## src/rtl/riscv_fetch_unit_if.sv

```systemverilog
// Fetch-stage bundle: imem request/response channels, redirect input and the IF/ID handshake.
// master = fetch unit, slave = instruction memory / decode / branch side.
interface riscv_fetch_unit_if;
    logic        imem_req_valid;
    logic        imem_req_ready;
    logic [31:0] imem_req_addr;
    logic        imem_rsp_valid;
    logic [31:0] imem_rsp_data;
    logic        redirect_valid;
    logic [31:0] redirect_pc;
    logic        ifid_valid;
    logic        ifid_ready;
    logic [31:0] ifid_instr;
    logic [31:0] ifid_pc;

    modport master (
        output imem_req_valid, imem_req_addr, ifid_valid, ifid_instr, ifid_pc,
        input  imem_req_ready, imem_rsp_valid, imem_rsp_data, redirect_valid, redirect_pc, ifid_ready
    );

    modport slave (
        input  imem_req_valid, imem_req_addr, ifid_valid, ifid_instr, ifid_pc,
        output imem_req_ready, imem_rsp_valid, imem_rsp_data, redirect_valid, redirect_pc, ifid_ready
    );
endinterface

```

## src/rtl/riscv_fetch_unit.sv

```systemverilog
// Instruction fetch stage: credit-limited sequential imem requests, prefetch queue, redirect flush.
// Optional macro FETCH_PERF_CNT_EN adds saturating perf_fetched / perf_starved counters.
module riscv_fetch_unit #(
    parameter logic [31:0] RESET_PC        = 32'h0000_0000,
    parameter int          QDEPTH          = 4,
    parameter int          MAX_OUTSTANDING = 2
) (
    input  logic               clock,
    input  logic               reset,
`ifdef FETCH_PERF_CNT_EN
    output logic [31:0]        perf_fetched,
    output logic [31:0]        perf_starved,
`endif
    riscv_fetch_unit_if.master bus
);
    localparam int              AW       = (QDEPTH > 1) ? $clog2(QDEPTH) : 1;
    localparam int              CW       = $clog2(QDEPTH + 1);
    localparam logic [CW-1:0]   QDEPTH_C = CW'(QDEPTH);
    localparam logic [CW-1:0]   MAXOUT_C = CW'(MAX_OUTSTANDING);
    localparam logic [31:0]     NOP      = 32'h0000_0013;

    logic [31:0]   fpc_q, fpc_d, rpc_q, rpc_d;
    logic [CW-1:0] cnt_q, cnt_d, out_q, out_d, drop_q, drop_d;
    logic [AW-1:0] wptr_q, wptr_d, rptr_q, rptr_d;
    logic [31:0]   qinstr_q [QDEPTH];
    logic [31:0]   qpc_q    [QDEPTH];
    logic [CW:0]   credit;
    logic [31:0]   redir_pc;
    logic          fire, push, pop, rsp_drop;

    // Queue slots plus in-flight requests never exceed the queue size, so a push always has room.
    assign credit   = {1'b0, cnt_q} + {1'b0, out_q};
    assign redir_pc = bus.redirect_pc & 32'hFFFF_FFFC;

    assign bus.imem_req_valid = !reset && !bus.redirect_valid && (out_q < MAXOUT_C)
                                && (credit < {1'b0, QDEPTH_C});
    assign bus.imem_req_addr  = fpc_q;
    assign bus.ifid_valid     = !reset && (cnt_q != '0);
    assign bus.ifid_instr     = bus.ifid_valid ? qinstr_q[rptr_q] : NOP;
    assign bus.ifid_pc        = bus.ifid_valid ? qpc_q[rptr_q] : 32'h0;

    assign fire     = bus.imem_req_valid && bus.imem_req_ready;
    assign rsp_drop = (drop_q != '0);
    assign push     = bus.imem_rsp_valid && !rsp_drop && !bus.redirect_valid;
    assign pop      = bus.ifid_valid && bus.ifid_ready && !bus.redirect_valid;

    always_comb begin
        fpc_d  = fpc_q;
        rpc_d  = rpc_q;
        cnt_d  = cnt_q;
        out_d  = out_q;
        drop_d = drop_q;
        wptr_d = wptr_q;
        rptr_d = rptr_q;
        if (bus.redirect_valid) begin
            // Every request still in flight belongs to the old stream, including any already marked.
            fpc_d  = redir_pc;
            rpc_d  = redir_pc;
            cnt_d  = '0;
            wptr_d = '0;
            rptr_d = '0;
            out_d  = out_q - CW'(bus.imem_rsp_valid);
            drop_d = out_q - CW'(bus.imem_rsp_valid);
        end else begin
            if (fire)
                fpc_d = fpc_q + 32'd4;
            out_d = out_q + CW'(fire) - CW'(bus.imem_rsp_valid);
            if (bus.imem_rsp_valid && rsp_drop)
                drop_d = drop_q - CW'(1);
            if (push) begin
                rpc_d  = rpc_q + 32'd4;
                wptr_d = wptr_q + AW'(1);
            end
            if (pop)
                rptr_d = rptr_q + AW'(1);
            cnt_d = cnt_q + CW'(push) - CW'(pop);
        end
    end

    always_ff @(posedge clock) begin
        if (reset) begin
            fpc_q  <= RESET_PC;
            rpc_q  <= RESET_PC;
            cnt_q  <= '0;
            out_q  <= '0;
            drop_q <= '0;
            wptr_q <= '0;
            rptr_q <= '0;
        end else begin
            fpc_q  <= fpc_d;
            rpc_q  <= rpc_d;
            cnt_q  <= cnt_d;
            out_q  <= out_d;
            drop_q <= drop_d;
            wptr_q <= wptr_d;
            rptr_q <= rptr_d;
        end
    end

    always_ff @(posedge clock) begin
        if (push) begin
            qinstr_q[wptr_q] <= bus.imem_rsp_data;
            qpc_q[wptr_q]    <= rpc_q;
        end
    end

    always_ff @(posedge clock) begin
        if (!reset)
            assert (!(push && !pop && (cnt_q == QDEPTH_C)));
    end

`ifdef FETCH_PERF_CNT_EN
    logic [31:0] perf_fetched_q, perf_starved_q;

    function automatic logic [31:0] sat_inc(input logic [31:0] v);
        return (v == 32'hFFFF_FFFF) ? v : v + 32'd1;
    endfunction

    always_ff @(posedge clock) begin
        if (reset) begin
            perf_fetched_q <= '0;
            perf_starved_q <= '0;
        end else begin
            if (pop)
                perf_fetched_q <= sat_inc(perf_fetched_q);
            if (bus.ifid_ready && !bus.ifid_valid)
                perf_starved_q <= sat_inc(perf_starved_q);
        end
    end

    assign perf_fetched = perf_fetched_q;
    assign perf_starved = perf_starved_q;
`endif
endmodule
```

## src/flat_wrapper.sv

```systemverilog
// flat-port wrapper written by rule: the top's interface ports become plain ports
module riscv_fetch_unit_flat 
#(
    parameter logic [31:0] RESET_PC        = 32'h0000_0000,
    parameter int          QDEPTH          = 4,
    parameter int          MAX_OUTSTANDING = 2
)
  (clock, reset, bus_imem_req_valid, bus_imem_req_addr, bus_ifid_valid, bus_ifid_instr, bus_ifid_pc, bus_imem_req_ready, bus_imem_rsp_valid, bus_imem_rsp_data, bus_redirect_valid, bus_redirect_pc, bus_ifid_ready);
  riscv_fetch_unit_if bus_i ();
  input  logic clock;
  input  logic reset;
  output wire logic [$bits(bus_i.imem_req_valid)-1:0] bus_imem_req_valid;
  output wire logic [$bits(bus_i.imem_req_addr)-1:0] bus_imem_req_addr;
  output wire logic [$bits(bus_i.ifid_valid)-1:0] bus_ifid_valid;
  output wire logic [$bits(bus_i.ifid_instr)-1:0] bus_ifid_instr;
  output wire logic [$bits(bus_i.ifid_pc)-1:0] bus_ifid_pc;
  input wire logic [$bits(bus_i.imem_req_ready)-1:0] bus_imem_req_ready;
  input wire logic [$bits(bus_i.imem_rsp_valid)-1:0] bus_imem_rsp_valid;
  input wire logic [$bits(bus_i.imem_rsp_data)-1:0] bus_imem_rsp_data;
  input wire logic [$bits(bus_i.redirect_valid)-1:0] bus_redirect_valid;
  input wire logic [$bits(bus_i.redirect_pc)-1:0] bus_redirect_pc;
  input wire logic [$bits(bus_i.ifid_ready)-1:0] bus_ifid_ready;
  assign bus_imem_req_valid = bus_i.imem_req_valid;
  assign bus_imem_req_addr = bus_i.imem_req_addr;
  assign bus_ifid_valid = bus_i.ifid_valid;
  assign bus_ifid_instr = bus_i.ifid_instr;
  assign bus_ifid_pc = bus_i.ifid_pc;
  assign bus_i.imem_req_ready = bus_imem_req_ready;
  assign bus_i.imem_rsp_valid = bus_imem_rsp_valid;
  assign bus_i.imem_rsp_data = bus_imem_rsp_data;
  assign bus_i.redirect_valid = bus_redirect_valid;
  assign bus_i.redirect_pc = bus_redirect_pc;
  assign bus_i.ifid_ready = bus_ifid_ready;
  riscv_fetch_unit #(.RESET_PC(RESET_PC), .QDEPTH(QDEPTH), .MAX_OUTSTANDING(MAX_OUTSTANDING)) u_core (.clock(clock), .reset(reset), .bus(bus_i));
endmodule
```

## config.mk

```make
export PLATFORM = asap7
export DESIGN_NAME = riscv_fetch_unit_flat
export DESIGN_NICKNAME = d
export VERILOG_FILES = /design/src/rtl/riscv_fetch_unit_if.sv /design/src/rtl/riscv_fetch_unit.sv /design/src/flat_wrapper.sv
export SDC_FILE = /design/constraint.sdc
export NUM_CORES = 1
export LEC_CHECK = 0
export CAP_MARGIN = 20
export CELL_PAD_IN_SITES_DETAIL_PLACEMENT = 0
export CELL_PAD_IN_SITES_GLOBAL_PLACEMENT = 1
export CORE_MARGIN = 1
export CORE_UTILIZATION = 30
export CORNER = BC
export DETAILED_ROUTE_END_ITERATION = 12
export DONT_BUFFER_PORTS = 1
export GPL_TIMING_DRIVEN = 0
export PLACE_DENSITY_LB_ADDON = 0.25
export SLEW_MARGIN = 10
export SYNTH_ARGS = -nofsm -noshare
export SYNTH_HDL_FRONTEND = slang
export SYNTH_SLANG_ARGS = --single-unit
```

## constraint.sdc

```tcl
# times in ps, capacitances in fF
create_clock -name clock -period 490 [get_ports clock]
set_clock_uncertainty 5 [all_clocks]
set_input_delay 73.5 -clock clock [delete_from_list [all_inputs] [get_ports clock]]
set_output_delay 73.5 -clock clock [all_outputs]
set_load 5 [all_outputs]
```

After elaboration in Yosys (flattened, before gate mapping):

Memories as Yosys holds them, arrays and structs flattened. A register that Yosys moved wholly into a read port is not among the register bits.
Index checks and enable logic that the tools add are counted.
Widths: inputs -> output; s select.

* reduce and logical (&&, ||, !) cells: 19
* $lt $le $gt $ge: 2
* add/subtract/negate cells: 11
* mux-type cells: 15

Operators by type and width (number)
* $mux 32: 6
* $add 32x3->32 const B: 2
* $logic_and 1x1->1: 10
* $mux 3: 3
* $sub 3x1->3: 3
* $mux 2: 4
* $add 3x1->3: 2
* $reduce_bool 2->1: 3
* $reduce_bool 3->1: 2
* $add 2x1->2 const B: 2
* $add 3x3->4: 1
* $lt 4x3->1 const B: 1
* $logic_not 1->1: 3
* $lt 3x2->1 const B: 1
* $sub 3x1->3 const B: 1
* $mux 1: 2
* $reduce_or 2->1: 1

* logic and storage cells: 58
* memories: 2
* memory bits (writable): 256
* bits in registers: 77

Memories
* u_core.qinstr_q: depth 4, bits a word 32, rd ports 1, clocked after Yosys merged registers in 1, wr ports 1, RTL line riscv_fetch_unit.sv:25 `logic [31:0] qinstr_q [QDEPTH];`
* u_core.qpc_q: depth 4, bits a word 32, rd ports 1, clocked after Yosys merged registers in 1, wr ports 1, RTL line riscv_fetch_unit.sv:26 `logic [31:0] qpc_q [QDEPTH];`

Longest topological paths before layout:

Gate-level depths: netlist of the first run.

* depth after elaboration: 8
* mapped depth: 8
* depth with buffers taken out: 5

Worst setup path after synthesis of the first run:

OpenSTA, ideal clock, no wires.

* path type: input -> register
* start: input bus_redirect_valid
* end: register u_core.fpc_q[13], in the netlist u_core.bus.imem_req_addr[13]
* cell stages on the path: 8
* slack: 229.0 ps
* data arrival time: 241.0 ps
* path buffers: 3
* required time: 469.9 ps
* cell sequence: BUFx2 OR2x2 OR5x1 BUFx3 BUFx2 OR4x1 NAND2x1 OA21x2

* word-level cells in the longest chain between the ends: 6
* elaborated cells between the ends (all ways): 7

Ends and longest elaborated chain
* from (decl): RTL line flat_wrapper.sv:20 `input wire logic [$bits(bus_i.redirect_valid)-1:0] bus_redirect_valid;`
* $logic_not 1->1: RTL line riscv_fetch_unit.sv:35 `assign bus.imem_req_valid = !reset && !bus.redirect_valid && (out_q < MAXOUT_C)`
* $logic_and 1x1->1 (2 in a row): RTL line riscv_fetch_unit.sv:35
* $logic_and 1x1->1: RTL line riscv_fetch_unit.sv:36 `&& (credit < {1'b0, QDEPTH_C});`
* $logic_and 1x1->1: RTL line riscv_fetch_unit.sv:42 `assign fire = bus.imem_req_valid && bus.imem_req_ready;`
* $reduce_bool 2->1 (no line)
* to (signal assigned): RTL line riscv_fetch_unit.sv:90 `fpc_q <= fpc_d;`
* to (decl): RTL line riscv_fetch_unit.sv:22 `logic [31:0] fpc_q, fpc_d, rpc_q, rpc_d;`

Parallel ways exist; a longest one is shown, timed or not.
A chain may end at the register's enable or synchronous reset.

Final worst setup path of the first run:

* start: register u_core.cnt_q[0]
* end: output bus_ifid_instr[22]

* word-level cells in the longest chain between the ends: 3

Ends and longest elaborated chain
* from (decl): RTL line riscv_fetch_unit.sv:23 `logic [CW-1:0] cnt_q, cnt_d, out_q, out_d, drop_q, drop_d;`
* from (signal assigned): RTL line riscv_fetch_unit.sv:92 `cnt_q <= cnt_d;`
* $reduce_bool 3->1: RTL line riscv_fetch_unit.sv:38 `assign bus.ifid_valid = !reset && (cnt_q != '0);`
* $logic_and 1x1->1: RTL line riscv_fetch_unit.sv:38
* net bus_ifid_valid: RTL line flat_wrapper.sv:14 `output wire logic [$bits(bus_i.ifid_valid)-1:0] bus_ifid_valid;`
* $mux 32: RTL line riscv_fetch_unit.sv:39 `assign bus.ifid_instr = bus.ifid_valid ? qinstr_q[rptr_q] : NOP;`
* to (decl): RTL line flat_wrapper.sv:15 `output wire logic [$bits(bus_i.ifid_instr)-1:0] bus_ifid_instr;`

The timed path passes the listed nets, and every way through them passes these cells.

==> PnR_summary.wiki, run 1 <==
{| class="wikitable"
! Metric !! Value
|-
| X dimension of the die || 29.84 µm
|-
| Area of the die || 890.4 µm²
|-
| Worst-case setup slack after placement || 195.3 ps
|-
| Number of antenna-violating nets in the routed design || 0
|-
| Most frequent CP cell || BUFx2_ASAP7_75t_R
|-
| Number of I/O pins || 168
|-
| Worst Hold Slack || 9.617 ps
|-
| Internal power || 2020 µW
|-
| Outcome || finished clean
|-
| Static leakage || 0.1719 µW
|-
| Startpoint type of the worst setup path || flop
|-
| Maximum VDD drop || 3091 µV
|-
| Final Routed Wirelength || 6437 µm
|-
| Pin count of the biggest net entering global routing || 24
|-
| First-pass detailed-route iteration total || 4
|-
| DRC violation count after routing || 0
|-
| Critical path data required time || 412 ps
|-
| Standard cell with the maximum stage delay on the critical path || BUFx2_ASAP7_75t_R
|-
| Power density of the placed cells || 11030 nW/µm²
|-
| Number of placement rows || 102
|-
| Count of placed standard cells in the final layout, fillers left out || 2193
|-
| Antenna cells || 0
|-
| Total of buffers placed on input and output ports || 0
|-
| M2 routed wirelength after detailed routing || 2767 µm
|-
| Die boundary height || 29.84 µm
|-
| Source-to-sink clock delay at the later pin of the worst-skew pair || 69 ps
|-
| Routability Congestion || 0.5519
|-
| Worst path setup slack after routing || 134.9 ps
|-
| Worst hold-check path type || input pin to flop
|-
| Detailed placer's ending HPWL || 4592 µm
|-
| Average footprint of a synthesized cell || 0.1249 µm²
|-
| Final Hold Vio Count || 0
|-
| DR vias || 16422
|-
| Placed instance count || 2121
|-
| Largest incremental delay on the critical path || 39 ps
|-
| Yosys Warn Count || 1
|-
| Adder-Cell Fraction of Synth Area || 0%
|-
| Relative contribution of the clock network to total power || 28.9%
|-
| FMAX || 2816 MHz
|-
| Crit path max fanout || 10
|-
| Post-layout power || 2763 µW
|-
| Detailed-route wire length per cell || 2.935 µm
|-
| RSZ-0062 raised after global routing || false
|-
| Tightest slew margin relative to the limit || 77.96%
|-
| Main combinational cell family by area after synthesis || compound AO/OA/AOI/OAI gates
|-
| Cell family with most CP delay || simple AND/OR/NAND/NOR gates
|-
| Core area || 765.9 µm²
|-
| Footprint of the multi-input gates || 117.9 µm²
|-
| Data arrival time of the critical path || 277 ps
|-
| Total of cells resized after clock tree synthesis || 0
|-
| Max-slew violations || 0
|-
| Number of nets in the final layout || 1994
|-
| M4 wire len || 568 µm
|-
| Top routing layer in use || M5
|-
| Global-route wire length before repair || 9263 µm
|-
| Area growth, synth to finish || 7.795%
|-
| Maximum level of the CTS H-tree || 1
|-
| Clock tree from TritonCTS || done
|-
| Seq cells post-synth || 323
|-
| XOR/XNOR share of the synthesized area || 1.455%
|-
| Number of setup buffers added after CTS || 0
|-
| Clock Tree Buf Depth || 3
|-
| Area fraction in and, or, nand and nor cells after synthesis || 22.31%
|-
| Fraction of layout instances using a drive strength above 1 || 36.96%
|-
| Vias per Instance || 7.488
|-
| Compound-Gate Fraction of Synth Area || 26.96%
|-
| MaxCap Viol Count || 0
|-
| Switching power as a share of total power || 26.89%
|-
| Kind of end point of the critical path || primary output
|-
| Mapped cell area || 232.5 µm²
|-
| Number of DRC markers in iteration 0 || 331
|-
| Sequential Power Share || 50.9%
|-
| Crit path cell chain || BUFx2, AND3x1, NOR2x1, BUFx2, OA21x2
|-
| Number of buffers created by CTS || 19
|-
| Min cycle time layout || 355.1 ps
|-
| Setup tns final || 0 ps
|-
| Portion of the post-synthesis area used by sequential elements || 40.51%
|-
| Global route overflow || 0
|-
| Gr usage total || 8.422%
|-
| Routed M3 length || 2936 µm
|-
| Post-Synthesis Cells || 1862
|-
| CTS root buffer || BUFx8_ASAP7_75t_R
|-
| Starting density of the core || 30.36%
|-
| Net Switching || 743.1 µW
|-
| Clock transition at path regs || 14 ps
|-
| Kind of critical path || flop to primary output
|-
| Buffering stage count on the worst path with inverters included || 2
|-
| Vias in the first global route || 14686
|-
| Library cells used by synthesis || 39
|-
| Reg area || 94.19 µm²
|-
| Period utilisation layout || 72.47%
|-
| Number of sinks driven by the clock tree || 323
|-
| Part of the power in combinational logic || 20.3%
|-
| Filler Cell Count || 3707
|-
| Measured slew at the worst slew-check pin || 70.51 ps
|-
| Setup violators final || 0
|}
==> power by group through the flow <==
stage | combinational, µW | sequential, µW | clock (µW)
floorplan | 508 | 1430 | 0
global placement | 547 | 1440 | 0
detailed placement | 550 | 1440 | 0
CTS | 562 | 1410 | 808
global route | 589 | 1410 | 835
finish | 560 | 1410 | 798
==> worst paths after layout <==
kind	start	to	slack, ps	depth (start not counted)
setup / recovery	u_core.cnt_q[0]	bus_ifid_instr[22]	135	5
hold / removal	bus_redirect_pc[12]	u_core.rpc_q[12]	10	3
setup reg to reg	u_core.drop_q[0]	u_core.qpc_q[0][23]	242	7
hold reg to reg	u_core.qpc_q[1][5]	u_core.qpc_q[1][5]	32	1
==> sequential cells by signal (all words and copies together), names as in the netlist, named ones only <==
signal                    flops
u_core.qinstr_q             128
u_core.qpc_q                120
u_core.bus.imem_req_addr     30
u_core.rpc_q                 30
u_core.cnt_q                  3
u_core.drop_q                 3
u_core.out_q                  3
u_core.rptr_q                 2
u_core.wptr_q                 2
==> cell usage in the layout (no fill, tap or decap), types with 2 or more instances in the layout <==
cell type	synthesis	layout
BUFx6f_ASAP7_75t_R	4	4
AND2x2_ASAP7_75t_R	124	124
BUFx4f_ASAP7_75t_R	1	4
AO32x1_ASAP7_75t_R	30	30
AND4x1_ASAP7_75t_R	5	5
BUFx8_ASAP7_75t_R	0	3
XNOR2x2_ASAP7_75t_R	14	14
OA21x2_ASAP7_75t_R	189	189
BUFx2_ASAP7_75t_R	139	180
INVx3_ASAP7_75t_R	0	3
OR4x1_ASAP7_75t_R	18	18
OR5x1_ASAP7_75t_R	11	11
NAND2x1_ASAP7_75t_R	237	237
AND3x1_ASAP7_75t_R	25	25
OR3x1_ASAP7_75t_R	45	45
INVx1_ASAP7_75t_R	184	184
AO21x1_ASAP7_75t_R	142	142
OR2x2_ASAP7_75t_R	15	15
BUFx3_ASAP7_75t_R	16	16
AO22x1_ASAP7_75t_R	12	12
DFFHQNx1_ASAP7_75t_R	323	323
NOR3x1_ASAP7_75t_R	2	2
OAI22x1_ASAP7_75t_R	2	2
NOR2x1_ASAP7_75t_R	96	96
TIELOx1_ASAP7_75t_R	1	4
BUFx12_ASAP7_75t_R	0	5
AOI21x1_ASAP7_75t_R	50	50
AO22x2_ASAP7_75t_R	2	2
OR4x2_ASAP7_75t_R	2	2
AOI211x1_ASAP7_75t_R	2	2
XOR2x2_ASAP7_75t_R	6	6
OA211x2_ASAP7_75t_R	128	128
OAI21x1_ASAP7_75t_R	28	28
BUFx16f_ASAP7_75t_R	0	16
==> cells in the mapped netlist <==
master | count | share of area, %
OAI22x1_ASAP7_75t_R | 2 | 0.13
AND4x1_ASAP7_75t_R | 5 | 0.22
OAI21x1_ASAP7_75t_R | 28 | 1.4
OR5x1_ASAP7_75t_R | 11 | 0.55
OA21x2_ASAP7_75t_R | 189 | 8.3
TIELOx1_ASAP7_75t_R | 1 | 0.019
BUFx4f_ASAP7_75t_R | 1 | 0.050
OR3x2_ASAP7_75t_R | 1 | 0.044
OA211x2_ASAP7_75t_R | 128 | 6.4
BUFx3_ASAP7_75t_R | 16 | 0.60
NAND3x1_ASAP7_75t_R | 1 | 0.069
OR4x2_ASAP7_75t_R | 2 | 0.10
OA31x2_ASAP7_75t_R | 1 | 0.094
AOI21x1_ASAP7_75t_R | 50 | 2.5
XOR2x2_ASAP7_75t_R | 6 | 0.41
AO221x1_ASAP7_75t_R | 1 | 0.063
INVx1_ASAP7_75t_R | 184 | 3.5
AO211x2_ASAP7_75t_R | 1 | 0.10
XNOR2x1_ASAP7_75t_R | 1 | 0.075
INVx2_ASAP7_75t_R | 1 | 0.025
AO22x2_ASAP7_75t_R | 2 | 0.13
AOI22x1_ASAP7_75t_R | 1 | 0.063
XNOR2x2_ASAP7_75t_R | 14 | 0.97
AND2x2_ASAP7_75t_R | 124 | 4.7
NOR2x1_ASAP7_75t_R | 96 | 3.6
OR2x2_ASAP7_75t_R | 15 | 0.56
AOI221x1_ASAP7_75t_R | 1 | 0.088
AO21x1_ASAP7_75t_R | 142 | 5.3
BUFx6f_ASAP7_75t_R | 4 | 0.25
OR3x1_ASAP7_75t_R | 45 | 1.7
BUFx2_ASAP7_75t_R | 139 | 4.4
AO32x1_ASAP7_75t_R | 30 | 1.5
DFFHQNx1_ASAP7_75t_R | 323 | 41
OR4x1_ASAP7_75t_R | 18 | 0.79
NOR3x1_ASAP7_75t_R | 2 | 0.14
AND3x1_ASAP7_75t_R | 25 | 0.94
NAND2x1_ASAP7_75t_R | 237 | 8.9
AOI211x1_ASAP7_75t_R | 2 | 0.15
AO22x1_ASAP7_75t_R | 12 | 0.68
==> area by class of cell <==
type	count	share of cell area (%)
buffer	160	4.881
clock buffer	30	2.949
clock inverter	4	0.1454
inverter	185	3.234
multi-input combinational	1193	47.06
sequential	323	37.58
tap	256	2.978
tie	4	0.06981
timing repair buffer	38	1.105
==> worst register-to-register path, stage by stage (launching register included) <==
cell and delay (ps):
DFFHQNx1_ASAP7_75t_R 51, AND4x1_ASAP7_75t_R 29, BUFx3_ASAP7_75t_R 22, NAND2x1_ASAP7_75t_R 31
OR3x1_ASAP7_75t_R 38, BUFx3_ASAP7_75t_R 27, NAND2x1_ASAP7_75t_R 19, OA21x2_ASAP7_75t_R 17
==> metal layers <==
layer  track usage, %  vias to the layer above
M7                  0                        -
M6                  0                        0
M5              1.418                        0
M4              2.798                      101
M3              16.42                      746
M2              20.48                     9246
M1                  -                     6329
==> through the flow <==
stage | utilization (%) | area [µm²]
after global placement | 31.35 | 240.1
after detailed placement | 31.35 | 240.1
after global routing | 32.72 | 250.6
after floorplan | - | 232.6
final | 32.72 | 250.6
after CTS | 32.72 | 250.6
==> cells by family after synthesis <==
logic type,count (synthesis)
AO/OA/AOI/OAI,590
XOR/XNOR,21
buffers and inverters,345
flip-flops,323
other,1
AND/OR/NAND/NOR,582
==> what timing repair did <==
action | CTS | global route
endpoints found under the setup margin | 0 | 0
endpoints found under the hold margin | 74 | 0
hold buffers | 38 | 0
Note: power is estimated with default switching activity, not from simulation.
==> inputs of run 2 (changes only) <==
Clock period 490 ps to 285 ps, I/O delays scaled along.
==> PnR_summary.wiki, run 2 (synthesis results as in run 1) <==
{| class="wikitable"
! Metric !! Value
|-
| Routed M3 length || 3043 µm (+3.6%)
|-
| Final Routed Wirelength || 6563 µm (+2.0%)
|-
| Detailed placer's ending HPWL || 4592 µm (unchanged)
|-
| Top routing layer in use || M5
|-
| Fraction of layout instances using a drive strength above 1 || 43.08% (+6.1 points)
|-
| Global route overflow || 0 (unchanged)
|-
| Biggest register || u_core.qinstr_q
|-
| Vias per Instance || 7.346 (-1.9%)
|-
| FMAX || 3540 MHz
|-
| Endpoint, Worst Hold || u_core.bus.imem_req_addr[11]
|-
| Total of buffers placed on input and output ports || 0 (unchanged)
|-
| Worst hold-check path type || input pin to flop
|-
| Number of DRC markers in iteration 0 || 366 (+11%)
|-
| Critical register-to-register path endpoint || u_core.qinstr_q[1][19]
|-
| Antenna cells || 0 (unchanged)
|-
| Power density of the placed cells || 18220 nW/µm² (+65%)
|-
| R2R Setup Slk || 32 ps (-210 ps)
|-
| Largest register FFs || 128 (unchanged)
|-
| Pin count of the biggest net entering global routing || 24 (unchanged)
|-
| Gr usage total || 8.541% (+0.12 points)
|-
| DR vias || 17534 (+6.8%)
|-
| Kind of end point of the critical path || primary output
|-
| Starting density of the core || 30.36% (unchanged)
|-
| Path depth of the worst reg2reg path || 8 (+1)
|-
| Area growth, synth to finish || 15.11%
|-
| Die boundary height || 29.84 µm (unchanged)
|-
| Number of antenna-violating nets in the routed design || 0 (unchanged)
|-
| Post-layout power || 4877 µW (+76%)
|-
| Commonest non-fill, non-tap cells in the layout || BUFx2_ASAP7_75t_R, DFFHQNx1_ASAP7_75t_R, NAND2x1_ASAP7_75t_R
|-
| Kind of critical path || flop to primary output
|-
| First-pass detailed-route iteration total || 4 (unchanged)
|-
| Measured slew at the worst slew-check pin || 68.16 ps (-2.352 ps)
|-
| Largest registers || u_core.qinstr_q x128, u_core.qpc_q x120
|-
| Clock tree from TritonCTS || done
|-
| MaxCap Viol Count || 0 (unchanged)
|-
| Maximum VDD drop || 5777 µV (+87%)
|-
| Tightest slew margin relative to the limit || 78.70% (+0.74 points)
|-
| Static leakage || 0.1891 µW (+10%)
|-
| M4 wire len || 513 µm (-9.7%)
|-
| Number of sinks driven by the clock tree || 323 (unchanged)
|-
| Source-to-sink clock delay at the later pin of the worst-skew pair || 71 ps (+2 ps)
|-
| DRC violation count after routing || 0 (unchanged)
|-
| Number of buffers created by CTS || 19 (unchanged)
|-
| Data arrival time of the critical path || 235 ps (-42 ps)
|-
| Min cycle time layout || 282.5 ps
|-
| Global-route wire length before repair || 9496 µm (+2.5%)
|-
| Routability Congestion || 0.5519 (unchanged)
|-
| Vias in the first global route || 15576 (+6.1%)
|-
| Finished layout cell area || 267.6 µm² (+6.8%)
|-
| Critical path data required time || 237 ps (-174 ps)
|-
| Startpoint of the worst hold path || bus_redirect_pc[11]
|-
| Maximum level of the CTS H-tree || 1 (unchanged)
|-
| Number of nets in the final layout || 2188 (+9.7%)
|-
| CTS root buffer || BUFx8_ASAP7_75t_R
|-
| Max-slew violations || 0 (unchanged)
|-
| Period utilisation layout || 99.11%
|-
| Clock Tree Buf Depth || 3 (unchanged)
|-
| Number of placement rows || 102 (unchanged)
|-
| Area of the die || 890.4 µm² (unchanged)
|-
| Final Hold Vio Count || 0 (unchanged)
|-
| RSZ-0062 raised after global routing || true
|-
| Worst Hold Depth || 4 (+1)
|-
| Filler Cell Count || 3784 (+2.1%)
|-
| Detailed-route wire length per cell || 2.749 µm (-6.3%)
|-
| X dimension of the die || 29.84 µm (unchanged)
|-
| Core area || 765.9 µm² (unchanged)
|-
| Clock transition at path regs || 14 ps (about the same)
|-
| Setup violators final || 0 (unchanged)
|-
| Outcome || finished clean
|-
| Cell area reported after detailed placement || 240.1 µm² (unchanged)
|-
| Crit path max fanout || 10 (unchanged)
|-
| Number of I/O pins || 168 (unchanged)
|-
| Startpoint type of the worst setup path || flop
|-
| R2r startpoint || u_core.drop_q[0]
|-
| M2 routed wirelength after detailed routing || 2867 µm (+3.6%)
|}
[run 2: changes by cell type in the layout (fill, tap and decap cells not counted), moves of 4 or more]
| cell | change |
|---|---|
| BUFx4f_ASAP7_75t_R | +10 |
| BUFx2_ASAP7_75t_R | +141 |
| BUFx12f_ASAP7_75t_R | +5 |
| INVx1_ASAP7_75t_R | -4 |
| BUFx3_ASAP7_75t_R | +27 |
| BUFx6f_ASAP7_75t_R | +10 |
[run 2: final cells by class]
cell class / instances / area [µm²] / area share (%)
multi-input cells: 1194 / 118.3 / 44.18
flip-flops and latches: 323 / 94.22 / 35.20
repair buffers: 231 / 17.35 / 6.483
plain buffers: 160 / 14.23 / 5.317
inverters: 185 / 8.194 / 3.062
well taps: 256 / 7.465 / 2.789
clock buffers: 30 / 7.392 / 2.762
clock inverters: 4 / 0.3645 / 0.1362
tie cells: 4 / 0.1750 / 0.06537
[run 2: critical path, stage by stage (launching register included)]
cell                  delay, ps
DFFHQNx1_ASAP7_75t_R         46
BUFx6f_ASAP7_75t_R           21
BUFx6f_ASAP7_75t_R           20
BUFx12f_ASAP7_75t_R          19
OA211x2_ASAP7_75t_R          24
OA21x2_ASAP7_75t_R           24
[run 2: per-layer routing]
| layer | vias up | track usage [%] |
|---|---|---|
| M7 | - | 0 |
| M6 | 0 | 0 |
| M5 | 0 | 1.220 |
| M4 | 92 | 2.303 |
| M3 | 824 | 16.85 |
| M2 | 9900 | 21.21 |
| M1 | 6718 | - |
[run 2: stage by stage]
stage                     cells  utilization, %  worst slack [ps]  setup TNS [ps]  hold WS, ps
after floorplan            1865               -             54.72               0        31.53
after global placement     2121           31.35             22.34               0        32.20
after detailed placement   2121           31.35             21.06               0        32.60
after CTS                  2371           34.60            0.1087               0       0.5304
after global routing       2387           34.95            -3.626          -66.12        2.505
final                      2387           34.95             2.543               0        6.251
[run 2: power by group]
group          switching (µW)  internal (µW)
combinational             434            652
clock                     647            728
sequential                238           2180
total                    1320           3560
[run 2: how the worst max path moves through the flow]
stage / to / slack, ps / cells past startpoint
6_report: bus_ifid_instr[29] / 3 / 5
5_1_grt: bus_ifid_instr[29] / -4 / 6
4_1_cts: bus_ifid_pc[7] / 0.1 / 5
3_5_place_dp: u_core.qpc_q[3][6] / 21 / 8
3_3_place_gp: u_core.qpc_q[3][6] / 22 / 8
2_1_floorplan: u_core.bus.imem_req_addr[13] / 55 / 8
[run 2: timing repair]
| action | CTS | global route |
|---|---|---|
| setup buffers | 0 | 14 |
| pin swaps | 3 | 13 |
| endpoints found under the setup margin | 63 | 61 |
| hold buffers | 215 | 0 |
| hold endpoints to repair | 192 | 0 |
| gates resized for setup | 60 | 31 |
| gates cloned | 1 | 2 |
==> inputs of run 3 (changes only) <==
Settings changed: CORE_MARGIN 1 to 1.5.
Clock period 285 ps to 330 ps, I/O delays scaled along.
==> PnR_summary.wiki, run 3 (synthesis results as in run 1) <==
{| class="wikitable"
! Metric !! Value
|-
| Post-layout power || 4185 µW (-14%)
|-
| Crit path cell chain || BUFx2, AND3x1, NOR2x2, BUFx2, OA21x2
|-
| Starting density of the core || 30.36% (unchanged)
|-
| Number of buffers created by CTS || 19 (unchanged)
|-
| Measured slew at the worst slew-check pin || 72.91 ps (+4.755 ps)
|-
| CTS root buffer || BUFx8_ASAP7_75t_R
|-
| Pin count of the biggest net entering global routing || 24 (unchanged)
|-
| Source-to-sink clock delay at the later pin of the worst-skew pair || 70 ps (about the same)
|-
| Path depth of the worst reg2reg path || 8 (unchanged)
|-
| Start point of the critical path || u_core.cnt_q[0]
|-
| Cell area reported after detailed placement || 240.1 µm² (unchanged)
|-
| Period utilisation layout || 95.62%
|-
| Standard cell with the maximum stage delay on the critical path || DFFHQNx1_ASAP7_75t_R
|-
| Largest incremental delay on the critical path || 36 ps (-10 ps)
|-
| Gr usage total || 7.856% (-0.69 points)
|-
| Area of the die || 951.0 µm² (+6.8%)
|-
| Commonest non-fill, non-tap cells in the layout || DFFHQNx1_ASAP7_75t_R, BUFx2_ASAP7_75t_R, NAND2x1_ASAP7_75t_R
|-
| Area growth, synth to finish || 11.91%
|-
| MaxCap Viol Count || 0 (unchanged)
|-
| Reg area || 94.19 µm² (about the same)
|-
| Min cycle time layout || 315.5 ps
|-
| FMAX || 3169 MHz
|-
| Net Switching || 1132 µW (-14%)
|-
| Final Hold Vio Count || 0 (unchanged)
|-
| Kind of critical path || flop to primary output
|-
| Largest register FFs || 128 (unchanged)
|-
| Largest registers || u_core.qinstr_q x128, u_core.qpc_q x120
|-
| Core area || 765.9 µm² (unchanged)
|-
| Detailed-route wire length per cell || 2.796 µm (+1.7%)
|-
| Final Routed Wirelength || 6484 µm (-1.2%)
|-
| Clock tree from TritonCTS || done
|-
| Biggest register || u_core.qinstr_q
|-
| Power density of the placed cells || 16080 nW/µm² (-12%)
|-
| Startpoint type of the worst setup path || flop
|-
| Worst hold-check path type || input pin to flop
|-
| DRC violation count after routing || 0 (unchanged)
|-
| Kind of end point of the critical path || primary output
|-
| R2r startpoint || u_core.drop_q[0]
|-
| Switching power as a share of total power || 27.04% (about the same)
|-
| Most frequent CP cell || BUFx2_ASAP7_75t_R
|-
| Sequential Power Share || 49.8% (+0.2 points)
|-
| Number of placement rows || 102 (unchanged)
|-
| Worst path setup slack after routing || 14.47 ps (+11.93 ps)
|-
| Static leakage || 0.1780 µW (-5.9%)
|-
| DR vias || 17030 (-2.9%)
|-
| Critical register-to-register path endpoint || u_core.qinstr_q[1][22]
|-
| Tightest slew margin relative to the limit || 77.21% (-1.5 points)
|-
| M4 wire len || 549 µm (+7.0%)
|-
| Detailed placer's ending HPWL || 4689 µm (+2.1%)
|-
| Part of the power in combinational logic || 21.9% (-0.4 points)
|-
| Max-slew violations || 0 (unchanged)
|-
| Finished layout cell area || 260.2 µm² (-2.8%)
|-
| Clock Tree Buf Depth || 3 (unchanged)
|-
| X dimension of the die || 30.84 µm (+3.4%)
|-
| Die boundary height || 30.84 µm (+3.4%)
|-
| Total of buffers placed on input and output ports || 0 (unchanged)
|-
| Number of antenna-violating nets in the routed design || 0 (unchanged)
|-
| Routability Congestion || 0.5608 (+1.6%)
|-
| Maximum level of the CTS H-tree || 1 (unchanged)
|-
| Vias per Instance || 7.344 (about the same)
|-
| Global-route wire length before repair || 9374 µm (-1.3%)
|-
| Fraction of layout instances using a drive strength above 1 || 40.86% (-2.2 points)
|-
| Worst-case setup slack after placement || 59.79 ps (+38.74 ps)
|-
| Outcome || finished clean
|-
| Clock transition at path regs || 17 ps (+2 ps)
|-
| Number of I/O pins || 168 (unchanged)
|-
| Setup tns final || 0 ps (unchanged)
|-
| Relative contribution of the clock network to total power || 28.3% (about the same)
|-
| Setup violators final || 0 (unchanged)
|-
| Number of DRC markers in iteration 0 || 286 (-22%)
|-
| Data arrival time of the critical path || 261 ps (+26 ps)
|-
| First-pass detailed-route iteration total || 4 (unchanged)
|-
| Routed M3 length || 3044 µm (about the same)
|-
| RSZ-0062 raised after global routing || false
|-
| Number of sinks driven by the clock tree || 323 (unchanged)
|-
| Filler Cell Count || 3746 (-1.0%)
|-
| Footprint of the multi-input gates || 118.0 µm² (-0.22%)
|-
| Global route overflow || 0 (unchanged)
|-
| Vias in the first global route || 15382 (-1.2%)
|-
| R2R Setup Slk || 80 ps (+48 ps)
|-
| Startpoint of the worst hold path || bus_imem_rsp_data[19]
|-
| Critical path data required time || 276 ps (+38 ps)
|-
| Number of nets in the final layout || 2122 (-3.0%)
|-
| Internal power || 3053 µW (-14%)
|-
| Crit path max fanout || 10 (unchanged)
|-
| M2 routed wirelength after detailed routing || 2764 µm (-3.6%)
|-
| Most common cell after layout, fill and taps aside || DFFHQNx1_ASAP7_75t_R
|-
| Maximum VDD drop || 4966 µV (-14%)
|-
| Capturing element of the worst setup path || bus_ifid_pc[23]
|-
| Antenna cells || 0 (unchanged)
|}
-- run 3: cell count changes in the layout (fill, tap and decap cells not counted), sizes merged --
cell / change
BUF: -67
CKINVDC: +1
INV: -1
NOR2: -1
-- run 3: metrics by stage --
| step | std cells | util [%] | hold WS [ps] |
|---|---|---|---|
| after global placement | 2121 | 31.35 | 32.20 |
| after floorplan | 1865 | - | 31.53 |
| after CTS | 2316 | 33.94 | 0.04222 |
| after global routing | 2319 | 33.97 | 0.02677 |
| final | 2319 | 33.97 | 2.182 |
| after detailed placement | 2121 | 31.35 | 32.55 |
-- run 3: worst min-delay path by stage --
stage,to,slack [ps],cells past startpoint
floorplan,u_core.qpc_q[0][17],32,1
global placement,u_core.qpc_q[1][22],32,1
detailed placement,u_core.qpc_q[1][17],33,1
CTS,u_core.qinstr_q[0][26],0.04,3
global route,u_core.bus.imem_req_addr[17],0.03,3
finish,u_core.qinstr_q[1][19],2,3
-- run 3: final cells by class --
type                            count  area share, %
Tie cell                            4        0.06724
Buffer                            160          4.713
Clock inverter                      4         0.2353
Sequential cell                   323          36.20
Timing Repair Buffer              166          4.651
Inverter                          185          3.116
Multi-Input combinational cell   1193          45.35
Tap cell                          256          2.869
Clock buffer                       28          2.802
-- run 3: layer usage --
layer  vias up  GRT usage, %  part of all wire [%]
M1        6584             -                     -
M2        9566         18.59                    43
M3         781         15.79                    47
M4          99         2.679                   8.5
M5           0         1.041                   1.9
M6           0             0                     0
M7           -             0                     0
-- run 3: worst max-delay path, delay by kind of cell (launching register included) --
family	cells	cell delay (ps)
and+or+nand+nor	2	59
DFF	1	36
buffers and inverters	2	57
AOI/OAI and AO/OA	1	26
-- run 3: timing repair --
action                                 in CTS  in global routing
hold buffers                              163                  3
endpoints found under the hold margin     191                  3
setup endpoints to repair                  60                 10
gates resized for setup                     1                  2
setup buffers                               0                  0
-- run 3: power groups by stage --
stage	Sequential (µW)	Clock, µW	Combinational [µW]
2_1_floorplan	2120	0	755
3_3_place_gp	2140	0	813
3_5_place_dp	2140	0	818
4_1_cts	2090	1200	916
5_1_grt	2100	1240	959
6_report	2090	1180	915
